[src/rtl/date_loader.sv]
// date_loader: steps a calendar date counter through its up/set edit port until
// its packed date_count equals a latched target date.
//   clock, reset          : system clock, synchronous active-high reset
//   start                 : one-cycle load request, honoured only when idle
//   target_year/month/day : requested date (binary year, month 1..12, day 1..31)
//   date_count            : counter feedback {year[13:0], month[3:0], day[4:0]}
//   up                    : one-cycle increment pulses {thou, hund, tens, ones, month, day}
//   set                   : edit-mode enable to the counter, 2'b11 while loading
//   busy                  : load in progress
//   done, error           : one-cycle completion / failure pulses
module date_loader #(
    parameter int SETTLE = 2
) (
    input  logic        clock,
    input  logic        reset,
    input  logic        start,
    input  logic [13:0] target_year,
    input  logic [3:0]  target_month,
    input  logic [4:0]  target_day,
    input  logic [22:0] date_count,
    output logic [5:0]  up,
    output logic [1:0]  set,
    output logic        busy,
    output logic        done,
    output logic        error
);
    localparam int WW = SETTLE > 1 ? $clog2(SETTLE) : 1;
    localparam logic [WW-1:0] W_LOAD = WW'(SETTLE - 1);

    typedef enum logic [2:0] {
        S_IDLE, S_CHECK, S_SETUP, S_CMP, S_PULSE, S_WAIT, S_FINISH, S_ERROR
    } state_t;

    state_t        state;
    logic [13:0]   ty;
    logic [3:0]    tm;
    logic [4:0]    td;
    logic [2:0]    idx;
    logic [4:0]    pcnt;
    logic [WW-1:0] wcnt;

    logic [15:0] ty_bcd, cur_bcd;
    logic        leap, valid, match;
    logic [4:0]  last_day, cur_f, tgt_f, limit;

    // Double-dabble: four BCD digits of a binary year.
    function automatic logic [15:0] to_bcd(input logic [13:0] b);
        logic [29:0] s;
        s = {16'd0, b};
        for (int i = 0; i < 14; i++) begin
            for (int d = 0; d < 4; d++)
                if (s[14 + 4*d +: 4] > 4'd4) s[14 + 4*d +: 4] = s[14 + 4*d +: 4] + 4'd3;
            s = s << 1;
        end
        return s[29:14];
    endfunction

    always_comb begin
        ty_bcd   = to_bcd(ty);
        cur_bcd  = to_bcd(date_count[22:9]);
        leap     = (ty[1:0] == 2'd0 && (ty % 14'd100) != 14'd0) || (ty % 14'd400) == 14'd0;
        last_day = tm == 4'd2 ? (leap ? 5'd29 : 5'd28) :
                   (tm == 4'd4 || tm == 4'd6 || tm == 4'd9 || tm == 4'd11) ? 5'd30 : 5'd31;
        valid    = tm >= 4'd1 && tm <= 4'd12 && td >= 5'd1 && td <= last_day && ty <= 14'd9999;
        // Field order: thousands, hundreds, tens, ones, month, day.
        cur_f    = idx == 3'd0 ? {1'b0, cur_bcd[15:12]} :
                   idx == 3'd1 ? {1'b0, cur_bcd[11:8]}  :
                   idx == 3'd2 ? {1'b0, cur_bcd[7:4]}   :
                   idx == 3'd3 ? {1'b0, cur_bcd[3:0]}   :
                   idx == 3'd4 ? {1'b0, date_count[8:5]} : date_count[4:0];
        tgt_f    = idx == 3'd0 ? {1'b0, ty_bcd[15:12]} :
                   idx == 3'd1 ? {1'b0, ty_bcd[11:8]}  :
                   idx == 3'd2 ? {1'b0, ty_bcd[7:4]}   :
                   idx == 3'd3 ? {1'b0, ty_bcd[3:0]}   :
                   idx == 3'd4 ? {1'b0, tm} : td;
        limit    = idx < 3'd4 ? 5'd10 : idx == 3'd4 ? 5'd12 : 5'd31;
        match    = cur_f == tgt_f;
    end

    always_ff @(posedge clock) begin
        if (reset) begin
            state <= S_IDLE;
            ty    <= '0;
            tm    <= '0;
            td    <= '0;
            idx   <= '0;
            pcnt  <= '0;
            wcnt  <= '0;
            up    <= '0;
            set   <= '0;
            busy  <= 1'b0;
            done  <= 1'b0;
            error <= 1'b0;
        end else begin
            up    <= '0;
            done  <= 1'b0;
            error <= 1'b0;
            case (state)
                S_IDLE: if (start) begin
                    ty    <= target_year;
                    tm    <= target_month;
                    td    <= target_day;
                    busy  <= 1'b1;
                    state <= S_CHECK;
                end
                S_CHECK: if (valid) begin
                    set   <= 2'b11;
                    wcnt  <= W_LOAD;
                    state <= S_SETUP;
                end else begin
                    error <= 1'b1;
                    busy  <= 1'b0;
                    state <= S_ERROR;
                end
                S_SETUP: if (wcnt == '0) begin
                    idx   <= '0;
                    pcnt  <= '0;
                    state <= S_CMP;
                end else wcnt <= wcnt - 1'b1;
                S_CMP: if (match) begin
                    idx  <= idx + 1'b1;
                    pcnt <= '0;
                    if (idx == 3'd5) begin
                        done  <= 1'b1;
                        busy  <= 1'b0;
                        set   <= '0;
                        state <= S_FINISH;
                    end
                end else if (pcnt == limit) begin
                    error <= 1'b1;
                    busy  <= 1'b0;
                    set   <= '0;
                    state <= S_ERROR;
                end else begin
                    // Field 0 (thousands) maps to up[5], field 5 (day) to up[0].
                    up    <= 6'b100000 >> idx;
                    state <= S_PULSE;
                end
                S_PULSE: begin
                    pcnt  <= pcnt + 1'b1;
                    wcnt  <= W_LOAD;
                    state <= S_WAIT;
                end
                S_WAIT: if (wcnt == '0) state <= S_CMP;
                        else wcnt <= wcnt - 1'b1;
                default: state <= S_IDLE;
            endcase
        end
    end
endmodule

[config.mk]
export PLATFORM = ihp-sg13g2
export DESIGN_NAME = date_loader
export DESIGN_NICKNAME = d
export VERILOG_FILES = /design/src/rtl/date_loader.sv
export SDC_FILE = /design/constraint.sdc
export NUM_CORES = 1
export LEC_CHECK = 0
export ABC_AREA = 0
export BUFFER_PORTS_ARGS = -buffer_cell sg13g2_buf_2
export CORE_MARGIN = 35
export CORE_UTILIZATION = 65
export CTS_BUF_LIST = sg13g2_buf_16
export DETAILED_ROUTE_END_ITERATION = 12
export GPL_TIMING_DRIVEN = 0
export PLACE_DENSITY = 0.85
export SLEW_MARGIN = 20
export SYNTH_ARGS = -nofsm -noshare
export SYNTH_HDL_FRONTEND = slang
export SYNTH_SLANG_ARGS = --single-unit
export TNS_END_PERCENT = 10
[constraint.sdc]
create_clock -name clock -period 5.5 [get_ports clock]
set_input_delay 0.275 -clock clock [delete_from_list [all_inputs] [get_ports clock]]
set_output_delay 0.275 -clock clock [all_outputs]
set_load 0.02 [all_outputs]
[ihp-sg13g2_excerpts/config.mk]
# Excerpt of ihp-sg13g2/config.mk
# A value set with ?= is a default, which the design's own settings replace.
export DONT_USE_CELLS += \
sg13g2_lgcp_1 \
sg13g2_sighold \
sg13g2_slgcp_1 \
sg13g2_dfrbp_2
export MIN_ROUTING_LAYER    ?= Metal2
export MAX_ROUTING_LAYER    ?= Metal5
[ihp-sg13g2_excerpts/tech.lef]
# Excerpt of ihp-sg13g2/lef/sg13g2_tech.lef
LAYER Metal2
  TYPE ROUTING ;
  DIRECTION VERTICAL ;
  PITCH 0.48 ;
  WIDTH 0.20 ;
END Metal2
LAYER Metal3
  TYPE ROUTING ;
  DIRECTION HORIZONTAL ;
  PITCH 0.42 ;
  WIDTH 0.20 ;
END Metal3
LAYER Metal4
  TYPE ROUTING ;
  DIRECTION VERTICAL ;
  PITCH 0.48 ;
  WIDTH 0.20 ;
END Metal4
LAYER Metal5
  TYPE ROUTING ;
  DIRECTION HORIZONTAL ;
  PITCH 0.42 ;
  WIDTH 0.20 ;
END Metal5
# Excerpt of ihp-sg13g2/lef/sg13g2_stdcell.lef
SITE CoreSite
  CLASS CORE ;
  SIZE 0.48 BY 3.78 ;
END CoreSite
[ihp-sg13g2_excerpts/setRC.tcl]
# Excerpt of ihp-sg13g2/setRC.tcl
# kohm/um and pF/um, for estimates until the routed wires are extracted.
set_layer_rc -layer Metal2 -resistance 2.53519E-03 -capacitance 1.69121E-04
set_layer_rc -layer Metal3 -resistance 1.54329E-03 -capacitance 1.82832E-04
set_layer_rc -layer Metal4 -resistance 6.31424E-04 -capacitance 1.66454E-04
set_layer_rc -layer Metal5 -resistance 6.84051E-04 -capacitance 8.57431E-05
set_wire_rc -signal -resistance 2.07259E-03 -capacitance 1.73072E-04
set_wire_rc -clock -resistance 2.48603E-03 -capacitance 1.44812E-04
[ihp-sg13g2_excerpts/cells.lib]
/* An excerpt, not the whole library; the values are those that the flow read. It holds, for a
   selection of cell families, the type with the most total area after synthesis (run 1). Some cells
   of the worst setup path after synthesis (run 1) are included. Some of that path's arcs have their
   delay table, in full. The other tables are samples, cut to their first index points. Other cells,
   attributes and tables are omitted. */
/* ihp-sg13g2/lib/sg13g2_stdcell_typ_1p20V_25C.lib */
library (sg13g2_stdcell_typ_1p20V_25C) {
  delay_model : table_lookup;
  capacitive_load_unit (1,pf);
  leakage_power_unit : "1pW";
  time_unit : "1ns";
  voltage_unit : "1V";
  input_threshold_pct_fall : 50;
  input_threshold_pct_rise : 50;
  nom_temperature : 25;
  nom_voltage : 1.2;
  output_threshold_pct_fall : 50;
  output_threshold_pct_rise : 50;
  slew_lower_threshold_pct_fall : 20;
  slew_lower_threshold_pct_rise : 20;
  slew_upper_threshold_pct_fall : 80;
  slew_upper_threshold_pct_rise : 80;
  operating_conditions (sg13g2_stdcell_typ_1p20V_25C) {
    process : 1;
    temperature : 25;
    voltage : 1.2;
  }
  lu_table_template (TIMING_DELAY_7x7ds1) {
    variable_1 : input_net_transition;
    variable_2 : total_output_net_capacitance;
  }
  power_lut_template (passive_POWER_7x1ds1) {
    variable_1 : input_transition_time;
  }
  cell (sg13g2_a21oi_1) {
    area : 9.072;
    cell_leakage_power : 114.477;
    pin (Y) {
      direction : "output";
      function : "!((A1*A2)+B1)";
    }
    pin (A1) {
      direction : "input";
      capacitance : 0.00301392;
    }
    pin (A2) {
      direction : "input";
      capacitance : 0.00304949;
    }
    pin (B1) {
      direction : "input";
      capacitance : 0.00287829;
    }
  }
  cell (sg13g2_and4_1) {
    area : 14.5152;
    pin (X) {
      direction : "output";
      function : "(A*B*C*D)";
      timing () {
        related_pin : "D";
        timing_sense : positive_unate;
        timing_type : combinational;
        cell_fall (TIMING_DELAY_7x7ds1) {
          index_1 ("0.0186, 0.0966, 0.174, 0.3294, 0.6408, 1.263, 2.5074");
          index_2 ("0.001, 0.0234, 0.039, 0.0648, 0.108, 0.18, 0.3");
          values ( \
            "0.0755129, 0.13527, 0.170896, 0.228749, 0.324749, 0.484264, 0.749383", \
            "0.115428, 0.175677, 0.211323, 0.269148, 0.365199, 0.524604, 0.789879", \
            "0.143619, 0.205319, 0.240922, 0.298877, 0.395013, 0.554577, 0.819589", \
            "0.18553, 0.250019, 0.285686, 0.343525, 0.439692, 0.599178, 0.864291", \
            "0.244135, 0.315382, 0.351497, 0.409359, 0.505356, 0.665009, 0.930255", \
            "0.317265, 0.400167, 0.437747, 0.496164, 0.591087, 0.750849, 1.01511", \
            "0.404781, 0.506436, 0.547566, 0.608232, 0.703554, 0.862439, 1.1274" \
          );
        }
      }
    }
    pin (A) {
      direction : "input";
      capacitance : 0.00236977;
    }
    pin (B) {
      direction : "input";
      capacitance : 0.00249579;
    }
    pin (C) {
      direction : "input";
      capacitance : 0.00249119;
    }
    pin (D) {
      direction : "input";
      capacitance : 0.00249915;
    }
  }
  cell (sg13g2_dfrbpq_1) {
    area : 48.9888;
    cell_leakage_power : 510.516;
    pin (Q) {
      direction : "output";
      function : "IQ";
    }
    pin (CLK) {
      direction : "input";
      capacitance : 0.00276968;
      internal_power () {
        rise_power (passive_POWER_7x1ds1) {
          index_1 ("0.0186, 0.0966, 0.174");
          values ( \
            "0.0110468, 0.0106605, 0.0106869" \
          );
        }
      }
    }
    pin (D) {
      direction : "input";
      capacitance : 0.00141962;
    }
    pin (RESET_B) {
      direction : "input";
      capacitance : 0.00508666;
    }
    ff (IQ,IQN) {
      clear : "RESET_B'";
      clocked_on : "CLK";
      next_state : "D";
    }
  }
  cell (sg13g2_nand2_1) {
    area : 7.2576;
    cell_leakage_power : 81.2456;
    pin (Y) {
      direction : "output";
      function : "!(A*B)";
    }
    pin (A) {
      direction : "input";
      capacitance : 0.00288593;
    }
    pin (B) {
      direction : "input";
      capacitance : 0.00297812;
    }
  }
  cell (sg13g2_nand2_2) {
    area : 10.8864;
    pin (Y) {
      direction : "output";
      function : "!(A*B)";
      timing () {
        related_pin : "A";
        timing_sense : negative_unate;
        timing_type : combinational;
        cell_fall (TIMING_DELAY_7x7ds1) {
          index_1 ("0.0186, 0.0966, 0.174, 0.3294, 0.6408, 1.263, 2.5074");
          index_2 ("0.001, 0.0468, 0.078, 0.1296, 0.216, 0.36, 0.6");
          values ( \
            "0.027759, 0.128487, 0.194985, 0.3049, 0.488909, 0.795165, 1.30555", \
            "0.0486642, 0.169885, 0.237191, 0.347275, 0.531201, 0.837848, 1.34838", \
            "0.0604594, 0.205843, 0.277278, 0.388975, 0.572965, 0.879277, 1.39052", \
            "0.0763355, 0.262417, 0.345925, 0.467489, 0.655471, 0.962134, 1.4726", \
            "0.099341, 0.346731, 0.452737, 0.598365, 0.809961, 1.12933, 1.64114", \
            "0.131764, 0.467953, 0.607116, 0.796369, 1.05556, 1.42464, 1.97195", \
            "0.178595, 0.631576, 0.82412, 1.07624, 1.41814, 1.88283, 2.53313" \
          );
        }
      }
    }
    pin (A) {
      direction : "input";
      capacitance : 0.00559162;
    }
    pin (B) {
      direction : "input";
      capacitance : 0.00571313;
    }
  }
  cell (sg13g2_nor2_1) {
    area : 7.2576;
    cell_leakage_power : 82.9235;
    pin (Y) {
      direction : "output";
      function : "!(A+B)";
    }
    pin (A) {
      direction : "input";
      capacitance : 0.00304068;
    }
    pin (B) {
      direction : "input";
      capacitance : 0.00291906;
    }
  }
  cell (sg13g2_o21ai_1) {
    area : 9.072;
    cell_leakage_power : 126.64;
    pin (Y) {
      direction : "output";
      function : "!((A1+A2)*B1)";
    }
    pin (A1) {
      direction : "input";
      capacitance : 0.00337155;
    }
    pin (A2) {
      direction : "input";
      capacitance : 0.0033406;
    }
    pin (B1) {
      direction : "input";
      capacitance : 0.00320963;
    }
  }
  cell (sg13g2_xor2_1) {
    area : 14.5152;
    pin (X) {
      direction : "output";
      function : "(A^B)";
      timing () {
        related_pin : "B";
        timing_sense : non_unate;
        timing_type : combinational;
        cell_rise (TIMING_DELAY_7x7ds1) {
          index_1 ("0.0186, 0.0966, 0.174, 0.3294, 0.6408, 1.263, 2.5074");
          index_2 ("0.001, 0.0234, 0.039, 0.0648, 0.108, 0.18, 0.3");
          values ( \
            "0.0503842, 0.183117, 0.273298, 0.42212, 0.670837, 1.08611, 1.77777", \
            "0.0767082, 0.215298, 0.305925, 0.455268, 0.704626, 1.11947, 1.81107", \
            "0.0917659, 0.242442, 0.334193, 0.483548, 0.733268, 1.14924, 1.83965", \
            "0.110112, 0.290423, 0.388171, 0.540913, 0.791505, 1.20698, 1.89884", \
            "0.129515, 0.36617, 0.480128, 0.647618, 0.907891, 1.32669, 2.01918", \
            "0.146347, 0.473285, 0.617567, 0.817638, 1.10967, 1.55317, 2.25524", \
            "0.167825, 0.612529, 0.808798, 1.06911, 1.42587, 1.9389, 2.69711" \
          );
        }
      }
    }
    pin (A) {
      direction : "input";
      capacitance : 0.00574527;
    }
    pin (B) {
      direction : "input";
      capacitance : 0.00513561;
    }
  }
}
# Word-level counts from Yosys, hierarchy flattened
# Index checks and enable logic that the tools add are counted.
# W data, S select, Z words.
# op_classes
addsub	95
n_mul	0
div_mod_pow	2
n_lt_le_gt_ge	98
n_eq_ne	25
n_shift	1
muxes	139
bitwise	2
reduce_logical	29
# ops
cell	n
$gt A4 B3 Y1 const B	84
$mux W4	67
$add A4 B2 Y4 const B	66
$mux W3	32
$mux W5	14
$add A3 B2 Y3 const B	18
$add A1 B2 Y3 const AB	5
$gt A1 B3 Y1 const AB	5
$pmux W3 S5	1
$pmux W5 S3	1
$le A14 B14 Y1 const B	1
$logic_not A14 Y1	1
$mod A14 B7 Y14 const B	1
$mod A14 B9 Y14 const B	1
$reduce_bool A14 Y1	1
$mux W1	13
$eq A3 B2 Y1 const B	4
$eq A3 B3 Y1 const B	4
$mux W2	6
$ne A2 B2 Y1 const B	6
$eq A5 B5 Y1	2
$add A1 B2 Y3 const B	3
$gt A1 B3 Y1 const B	3
$reduce_and A3 Y1	3
other kinds (31)	49
# totals
reg_bits	46
latchBits	0
ramBits	0
rom_bits	0
in_bits	49
output_inout_bits	11
word_cells	403
n_memories	0

# Depth between registers and ports, before layout
# Gate-level depths: netlist (run 1).
# logic_depth
ltp_word	33
depth_mapped	34

# Least setup slack after synthesis (run 1)
# No wires, ideal clock.
# synth_path
path_kind	reg-to-reg
startpoint	reg ty[11]
endpoint	reg idx[2]
setup_ns	0.122
t_arrival_ns	3.719
t_required_ns	5.378
slack_ns	1.659
stages_incl_launch_ff	32
n_path_buf	10
cell_sequence	dfrbpq_1 buf_8 xnor2_1 mux2_2 a221oi_1 or2_1 buf_4 a22oi_1 buf_2 or4_1 buf_2 and4_1 buf_1 mux2_1 a21o_1 a221oi_1 buf_4 mux2_1 a221oi_1 buf_2 and4_1 o21ai_1 xor2_1 mux2_1 a221oi_1 buf_4 a21o_2 buf_8 nand2_2 buf_8 nor3_2 mux2_1
# synth_between
elab_chain_cells	29
word_cells_on_any_way	121
# synth_rtl
item	line	source
from (decl)	35	logic [13:0] ty;
from (signal assigned)	100	ty <= target_year;
$add A4 B2 Y4 or $gt A4 B3 Y1 (tied branches)	52	if (s[14 + 4*d +: 4] > 4'd4) s[14 + 4*d +: 4] = s[14 + 4*d +: 4] + 4'd3;
$mux W4 (*)	52	
$add A4 B2 Y4 or $gt A4 B3 Y1 (tied branches)	52	
$mux W4	52	
$add A4 B2 Y4 or $gt A4 B3 Y1 (tied branches)	52	
$mux W4	52	
$gt A4 B3 Y1 or $add A4 B2 Y4 (tied branches)	52	
$mux W4	52	
[... 13 more ...]	--	
$mux W4	52	
$mux W5	74	idx == 3'd3 ? {1'b0, ty_bcd[3:0]} :
$mux W5	73	idx == 3'd2 ? {1'b0, ty_bcd[7:4]} :
$mux W5	72	idx == 3'd1 ? {1'b0, ty_bcd[11:8]} :
$mux W5 (*)	71	tgt_f = idx == 3'd0 ? {1'b0, ty_bcd[15:12]} :
$eq A5 B5 Y1 (*)	77	match = cur_f == tgt_f;
$ne A2 B2 Y1 (no line) (*)	--	
$reduce_and A3 Y1 (no line) (*)	--	
to (signal assigned)	121	idx <= idx + 1'b1;
to (decl)	38	logic [2:0] idx;
# Mark *: on every way between the ends. The rest lies on a longest branch, timed or not.
# A chain may end at the register's enable or synchronous reset.

# Worst setup path in the final report (run 1)
# layout_path
startpoint	reg ty[9]
endpoint	reg idx[2]
# layout_between
elab_chain_cells	25
word_cells_on_any_way	97
# layout_rtl
item	line
$add A4 B2 Y4 or $gt A4 B3 Y1 (tied branches)	52
$mux W4 (*)	52
$add A4 B2 Y4 or $gt A4 B3 Y1 (tied branches)	52
$mux W4	52
$add A4 B2 Y4 or $gt A4 B3 Y1 (tied branches)	52
$mux W4	52
$gt A4 B3 Y1 or $add A4 B2 Y4 (tied branches)	52
$mux W4	52
[... 9 more ...]	--
$mux W4	52
$mux W5	74
$mux W5	73
$mux W5	72
$mux W5 (*)	71
$eq A5 B5 Y1 (*)	77
$ne A2 B2 Y1 (no line) (*)	--
$reduce_and A3 Y1 (no line) (*)	--
# Marks and branches as above.

# Use of the excerpt's cells after synthesis (run 1)
# synth_cell_usage
cell	n	total_area_um2
dfrbpq_1	45	2204.5
nand2_1	188	1364.4
o21ai_1	141	1279.2
a21oi_1	127	1152.1
nor2_1	158	1146.7
and4_1	23	333.8
xor2_1	10	145.2
nand2_2	5	54.4
other types (34)	1051	11395.8
all cells	1748	19076.2

# Worst setup path after synthesis (run 1), arc by arc
# No wires, ideal clock.
# synth_launch
path_kind	reg-to-reg
launch_clock_arrival_ns	0.0000
# synth_path_arcs
cell	pins	edge_in_out	input_slew_ns	fanout	load_cap_pF	arc_delay_ns	out_arrival_ns
dfrbpq_1	CLK to Q	rise to fall	0.0000	1	0.0084	0.1635	0.1635
buf_8	A to X	fall to fall	0.0358	10	0.0362	0.0837	0.2472
xnor2_1	B to Y	fall to fall	0.0296	3	0.0085	0.1071	0.3542
mux2_2	A1 to X	fall to fall	0.0702	2	0.0060	0.1487	0.5029
a221oi_1	A2 to Y	fall to rise	0.0417	2	0.0081	0.1910	0.6939
or2_1	B to X	rise to rise	0.1700	1	0.0039	0.1153	0.8091
buf_4	A to X	rise to rise	0.0321	8	0.0238	0.0967	0.9059
a22oi_1	A1 to Y	rise to fall	0.0413	1	0.0026	0.0606	0.9665
buf_2	A to X	fall to fall	0.0465	4	0.0109	0.0874	1.0539
or4_1	C to X	fall to fall	0.0309	1	0.0026	0.1764	1.2302
buf_2	A to X	fall to fall	0.0408	4	0.0107	0.0845	1.3148
and4_1	D to X	fall to fall	0.0305	1	0.0022	0.0849	1.3997
[... 8 more ...]	--	--	--	--	--	--	--
and4_1	A to X	rise to rise	0.0548	2	0.0065	0.1482	2.5195
o21ai_1	A2 to Y	rise to fall	0.0532	1	0.0050	0.0677	2.5872
xor2_1	B to X	fall to rise	0.0690	3	0.0108	0.1271	2.7143
mux2_1	S to X	rise to fall	0.1182	1	0.0030	0.1837	2.8980
a221oi_1	A2 to Y	fall to rise	0.0358	1	0.0039	0.1508	3.0488
buf_4	A to X	rise to rise	0.1183	4	0.0125	0.1305	3.1794
a21o_2	A2 to X	rise to rise	0.0344	1	0.0087	0.1100	3.2894
buf_8	A to X	rise to rise	0.0369	4	0.0181	0.0715	3.3608
nand2_2	A to Y	rise to fall	0.0234	1	0.0084	0.0456	3.4064
buf_8	A to X	fall to fall	0.0442	7	0.0228	0.0830	3.4894
nor3_2	C to Y	fall to rise	0.0250	1	0.0051	0.0668	3.5562
mux2_1	S to X	rise to fall	0.0733	1	0.0014	0.1633	3.7195
# synth_capture
t_arrival_ns	3.7195
t_required_ns	5.3782
slack_ns	1.6587

==> results of run 1 <==
power by group through the flow:
| stage | Clock (uW) | Combinational [uW] | Sequential, uW |
|---|---|---|---|
| floorplan | 0 | 3390 | 542 |
| global placement | 0 | 4080 | 540 |
| detailed placement | 0 | 4350 | 542 |
| CTS | 355 | 4390 | 538 |
| global route | 368 | 4900 | 541 |
| finish | 352 | 4530 | 538 |
how the worst max path moves through the flow:
stage	depth (start not counted)	to	slack, ns	from
finish	37	idx[2]$_SDFFE_PP0P_	0.36	ty[9]$_SDFFE_PP0P_
global route	38	idx[2]$_SDFFE_PP0P_	0.004	ty[9]$_SDFFE_PP0P_
CTS	38	idx[2]$_SDFFE_PP0P_	0.18	ty[11]$_SDFFE_PP0P_
detailed placement	38	idx[2]$_SDFFE_PP0P_	0.19	ty[11]$_SDFFE_PP0P_
global placement	32	idx[2]$_SDFFE_PP0P_	1.26	ty[11]$_SDFFE_PP0P_
floorplan	31	idx[2]$_SDFFE_PP0P_	1.66	ty[11]$_SDFFE_PP0P_
logic make-up (layout without fill, tap and decap cells):
logic type             count (synthesis)  after routing  synth area share
flip-flops                            45             45            0.1156
other                                  1             45         0.0003805
AO/OA/AOI/OAI                        455            455            0.2536
multiplexers                          29             29           0.02768
AND/OR/NAND/NOR                      852            852            0.4066
buffers and inverters                319            494            0.1604
XOR/XNOR                              47             47           0.03576
routing by layer:
layer	GRT usage	routed length, um	vias up
Metal1	-	-	6559
Metal2	0.2650	22250	6032
Metal3	0.1590	20510	1008
Metal4	0.006628	4909	42
Metal5	0	262	-
placed cells by master, fill, tap and decap left out, types with 37 or more instances in the layout:
master | Yosys | routed
nor3_1 | 74 | 74
o21ai_1 | 141 | 141
a22oi_1 | 59 | 59
nand2b_1 | 42 | 42
or2_1 | 37 | 37
buf_1 | 140 | 253
and2_1 | 48 | 48
nand3_1 | 80 | 80
nand4_1 | 49 | 49
dfrbpq_1 | 45 | 45
inv_1 | 47 | 50
a221oi_1 | 73 | 73
nor4_1 | 38 | 38
nor2_1 | 158 | 158
xnor2_1 | 37 | 37
nand2_1 | 188 | 188
tiehi | 1 | 45
a21oi_1 | 127 | 127
buf_2 | 69 | 119
a21o_1 | 50 | 50
registers in the layout, indices dropped and copies added (netlist names):
register	count
busy	1
done	1
error	1
idx	3
pcnt	5
set	1
state	3
td	5
tm	4
ty	14
up	6
wcnt	1
area by class of cell:
| class | instances | area, sq um | area share |
|---|---|---|---|
| multi-input combinational | 1383 | 13810 | 0.6545 |
| buffer | 267 | 2767 | 0.1312 |
| sequential | 45 | 2205 | 0.1045 |
| timing repair buffer | 163 | 1274 | 0.06038 |
| clock buffer | 9 | 408.2 | 0.01935 |
| tie | 45 | 326.6 | 0.01548 |
| inverter | 52 | 292.1 | 0.01385 |
| clock inverter | 3 | 16.33 | 0.0007741 |
cells in the mapped netlist, types with 3 or more instances:
cell type,number,area [sq um]
inv_2,5,36.29
nand2b_1,42,381.0
a221oi_1,73,1060
buf_2,69,626.0
and3_1,26,330.2
or2_1,37,335.7
buf_1,140,1016
buf_4,34,493.5
a21o_1,50,635.0
nand4_1,49,533.4
xnor2_1,37,537.1
nor2b_1,30,272.2
dfrbpq_1,45,2204
buf_8,21,495.3
nand2_1,188,1364
o21ai_1,141,1279
a21oi_1,127,1152
nand3_1,80,725.8
nand2_2,5,54.43
mux2_1,28,508.0
nor4_2,4,87.09
nor4_1,38,413.7
nor3_1,74,671.3
nand3b_1,14,177.8
xor2_1,10,145.2
nor3_2,6,97.98
or3_1,11,139.7
nor2_2,4,43.55
and2_1,48,435.5
inv_1,47,255.8
nor2_1,158,1147
a21oi_2,4,58.06
and4_1,23,333.8
a22oi_1,59,640.1
or4_1,10,145.2
buf_16,3,136.1
worst register-to-register path, delay by kind of cell (launching register included):
family	cells	stage delay [ns]
AND/OR/NAND/NOR	7	0.85
multiplexers	3	0.56
buffers and inverters	16	2.03
flip-flops	1	0.18
AO/OA/AOI/OAI	9	1.15
XOR/XNOR	2	0.27
repair_timing:
item,4_1_cts,5_1_grt
endpoints found under the setup margin,0,22
setup buffers,0,3
hold buffers,0,0
gates resized for setup,0,4
per-stage QoR:
step	utilization	hold WS [ns]	cells
4_1_cts	0.7412	0.2394	1964
6_report	0.7423	0.2754	1967
5_1_grt	0.7423	0.2437	1967
2_1_floorplan	-	0.2893	1792
3_3_place_gp	0.6969	0.3160	1837
3_5_place_dp	0.7263	0.3168	1952
==> impl_metrics.env, run 1 <==
export IMPL_die_area_sq_um=58240
export IMPL_drt_initial_drc_count=1388
export IMPL_min_path_cells=3
export IMPL_wire_per_inst_um=24.37
export IMPL_clk_path_buf_depth=2
export IMPL_reg2reg_depth=37
export IMPL_path_class="reg -> reg"
export IMPL_worst_slack_ns=0.3569
export IMPL_slew_violations=0
export IMPL_timing_rr_end="idx[2]$_SDFFE_PP0P_"
export IMPL_fin_crit_ns=5.143
export IMPL_port_buffers=45
export IMPL_final_area_sq_um=21100
export IMPL_relSlewSlack=0.8656
export IMPL_remaining_drc_errors=0
export IMPL_num_rows=44
export IMPL_pwr_share_seq=0.099
export IMPL_cts_root_buf="buf_16"
export IMPL_period_share=0.9351
export IMPL_switching_share=0.4946
export IMPL_status="finished, final reports clean"
export IMPL_end_kind="flop"
export IMPL_die_height_um=241.3
export IMPL_setup_tns_ns=0
export IMPL_power_uw=5424
export IMPL_grt_pass1_wl_um=76820
export IMPL_die_w_um=241.3
export IMPL_start_util=0.6713
export IMPL_pwr_share_comb=0.836
export IMPL_critPathLaunchType="flop"
export IMPL_power_frac_clock=0.065
export IMPL_regToRegStartpoint="ty[9]$_SDFFE_PP0P_"
export IMPL_track_usage=0.1048
export IMPL_pin_count=60
export IMPL_maxCapViolations=0
export IMPL_clk_pin_slew_ns=0.03
export IMPL_yosysSeqAreaShare=0.1156
export IMPL_place_hpwl_um=38680
export IMPL_irDropWorstVdd_mv=10.01
export IMPL_timing_critical_path_buf_inv=16
export IMPL_grt_overflow=0
export IMPL_finalHoldViolCount=0
export IMPL_nNetsFinal=2015
export IMPL_cts_inserted_buffers=9
export IMPL_gp_congestion=0.5131
export IMPL_synth_area_sq_um=19080
export IMPL_drv_fanout=0
export IMPL_vias=13640
export IMPL_internal_power_uw=2741
export IMPL_synth_seq_cells=45
export IMPL_rsz0062_at_grt="false"
export IMPL_finalSetupViolCount=0
export IMPL_hp_start="target_year[6]"
export IMPL_n_fill_cell=1470
export IMPL_routed_wl_um=47930
export IMPL_taps=0
export IMPL_path_delay_family="buffers and inverters"
export IMPL_holdPathEnd="ty[6]$_SDFFE_PP0P_"
export IMPL_cts_tree="done"
export IMPL_synthesis_instances=1748
export IMPL_max_stage_delay_ns=0.23
export IMPL_place_area_sq_um=20640
export IMPL_insertedDiodeCount=0
export IMPL_crit_top_cell="buf_8"
export IMPL_timing_fmax_mhz=194.4
export IMPL_slowest_stage="and4_1"
export IMPL_clk_latency_ns=0.17
export IMPL_synth_ff_type="dfrbpq_1"
export IMPL_dp_slack_ns=0.1868
export IMPL_tightestPinTransition_ns=0.3370
export IMPL_area_growth_pct=10.58
export IMPL_leakagePower_uw=0.5710
export IMPL_path_max_fanout=8
export IMPL_ys_types=42
export IMPL_switching_power_uw=2683
export IMPL_clock_skew_ns=0.006687
export IMPL_ant_nets=0
export IMPL_drive_gt1_frac=0.1124
export IMPL_reg2reg_slack_ns=0.36
export IMPL_via_per_inst=6.935
export IMPL_antenna_found_initial=0
export IMPL_cts_sinks=45
export IMPL_yosysWarnings=1
export IMPL_hold_path_class="in -> reg"
export IMPL_grt_start_max_net_pins=9
export IMPL_core_area_sq_um=28420
export IMPL_critPathRequiredTime_ns=5.55
export IMPL_cts_max_level=3
export IMPL_dr_pass1_iters=5
export IMPL_p_per_area_nw_per_um2=257.1
export IMPL_synth_area_per_cell_sq_um=10.91
export IMPL_grt_pass1_vias=12480
export IMPL_crit_arrival_ns=5.19
No activity file was read; power rests on OpenSTA's default activity.
==> run 2, diff against run 1 <==
- PLACE_DENSITY: 0.85 -> 0.87
==> run 2 against run 1 <==
Against the previous run:
- hold slack barely moved
- final area hardly changed
- fmax decreased by 1.4%
- sequential share of layout area is essentially flat
- non-clock buffer count unchanged
- clock skew up 0.0025 ns
- wire length is 0.84% higher
- sequential power about the same
- largest power group unchanged
==> impl_metrics.env, run 2 (synthesized netlist as in run 1, its figures left out) <==
export IMPL_path_class="reg -> reg"
export IMPL_largest_reg_flops=14
export IMPL_track_usage=0.1064
export IMPL_drt_initial_drc_count=1419
export IMPL_clk_latency_ns=0.17
export IMPL_final_common_cell="buf_1"
export IMPL_worst_slack_ns=0.2828
export IMPL_cts_inserted_buffers=9
export IMPL_via_per_inst=7.039
export IMPL_insertedDiodeCount=0
export IMPL_top_layer="Metal5"
export IMPL_drive_gt1_frac=0.1118
export IMPL_remaining_drc_errors=0
export IMPL_grt_overflow=0
export IMPL_grt_pass1_vias=12740
export IMPL_die_area_sq_um=58240
export IMPL_slew_violations=0
export IMPL_crit_top_cell="buf_8"
export IMPL_vias=13850
export IMPL_clk_path_buf_depth=2
export IMPL_period_share=0.9486
export IMPL_p_per_area_nw_per_um2=256.5
export IMPL_critPathRequiredTime_ns=5.55
export IMPL_switching_power_uw=2686
export IMPL_cts_max_level=3
export IMPL_cts_tree="done"
export IMPL_ant_nets=0
export IMPL_rsz0062_at_grt="false"
export IMPL_port_buffers=45
export IMPL_finalSetupViolCount=0
export IMPL_pwr_share_seq=0.100
export IMPL_cts_root_buf="buf_16"
export IMPL_hold_path_class="in -> reg"
export IMPL_pwr_share_comb=0.836
export IMPL_antenna_found_initial=0
export IMPL_finalHoldViolCount=0
export IMPL_n_fill_cell=1463
export IMPL_num_rows=44
export IMPL_fin_crit_ns=5.217
export IMPL_power_frac_clock=0.064
export IMPL_final_util=0.7422
export IMPL_clk_pin_slew_ns=0.02
export IMPL_drv_fanout=0
export IMPL_maxCapViolations=0
export IMPL_die_w_um=241.3
export IMPL_critPathLaunchType="flop"
export IMPL_area_growth_pct=10.57
export IMPL_tightestPinTransition_ns=0.3036
export IMPL_path_max_fanout=8
export IMPL_final_cell_mix="254 x buf_1, 188 x nand2_1, 158 x nor2_1"
export IMPL_postCtsHoldBufs=0
export IMPL_die_height_um=241.3
export IMPL_timing_fmax_mhz=191.7
export IMPL_slowest_stage="nor4_1"
export IMPL_max_stage_delay_ns=0.20
export IMPL_routedLengthmetal2_um=22050
export IMPL_top_register="ty"
export IMPL_reg_top3="ty (14), up (6)"
export IMPL_clock_skew_ns=0.009143
export IMPL_leakagePower_uw=0.5745
export IMPL_wire_per_inst_um=24.57
export IMPL_setup_tns_ns=0
export IMPL_grt_start_max_net_pins=9
export IMPL_end_kind="flop"
export IMPL_dr_pass1_iters=5
export IMPL_start_util=0.6713
export IMPL_gp_congestion=0.5072
export IMPL_core_area_sq_um=28420
export IMPL_nNetsFinal=2015
export IMPL_cts_sinks=45
export IMPL_status="finished, final reports clean"
export IMPL_wl_metal4_um=5681
export IMPL_internal_power_uw=2724
export IMPL_pin_count=60
export IMPL_grt_pass1_wl_um=77920
export IMPL_relSlewSlack=0.8789
export IMPL_dp_slack_ns=0.1234
export IMPL_crit_arrival_ns=5.27
export IMPL_metal3_length_um=20380
export IMPL_place_hpwl_um=39110
export IMPL_taps=0
export IMPL_irDropWorstVdd_mv=14.90
export IMPL_switching_share=0.4964
export IMPL_routed_wl_um=48330
[run 2: final cells by class]
type / instances / area (sq um) / area share
Clock buffer: 9 / 408.2 / 0.01935
Timing Repair Buffer: 163 / 1272 / 0.06030
Tie cell: 45 / 326.6 / 0.01548
Clock inverter: 3 / 16.33 / 0.0007741
Multi-Input combinational cell: 1383 / 13810 / 0.6546
Sequential cell: 45 / 2205 / 0.1045
Buffer: 267 / 2767 / 0.1312
Inverter: 52 / 292.1 / 0.01385
[run 2: path summary, 6_finish.rpt]
kind	from	end	slack (ns)	depth (start not counted)
hold / removal	target_year[3]	ty[3]$_SDFFE_PP0P_	0.27	3
setup reg to reg	ty[11]$_SDFFE_PP0P_	idx[2]$_SDFFE_PP0P_	0.28	38
setup / recovery	ty[11]$_SDFFE_PP0P_	idx[2]$_SDFFE_PP0P_	0.28	38
hold reg to reg	td[2]$_SDFFE_PP0P_	td[2]$_SDFFE_PP0P_	0.33	2
[run 2: what timing repair did]
action                                  in CTS  in global routing
setup buffers                                0                  3
endpoints found under the setup margin       0                 22
resized for setup                            0                  4
[run 2: routing by layer]
metal,GRT usage,vias to the layer above
Metal1,-,6556
Metal2,0.2706,6106
Metal3,0.1597,1149
Metal4,0.007438,35
Metal5,0,-
[run 2: power by group through the flow]
stage / logic [uW] / clock network [uW] / registers, uW
after floorplan: 3390 / 0 / 542
after global placement: 4060 / 0 / 541
after detailed placement: 4360 / 0 / 542
after CTS: 4390 / 354 / 539
after global routing: 4890 / 366 / 541
final: 4520 / 349 / 539
[run 2: through the flow]
stage / cells / hold WS (ns) / cell area [sq um] / total power, uW
finish: 1967 / 0.2749 / 21090 / 5411
global route: 1967 / 0.2443 / 21090 / 5796
CTS: 1964 / 0.2482 / 21070 / 5280
detailed placement: 1952 / 0.3304 / 20640 / 4902
global placement: 1837 / 0.3110 / 19810 / 4606
floorplan: 1792 / 0.2893 / 19400 / 3929
[run 2: worst max-delay path, delay by kind of cell (launching register included)]
kind                      cells  cell delay (ns)
AOI/OAI and AO/OA             8             1.02
xor gates and xnor gates      2             0.25
buffers and inverters        18             2.28
DFF                           1             0.19
muxes                         1             0.17
and+or+nand+nor               9             1.16
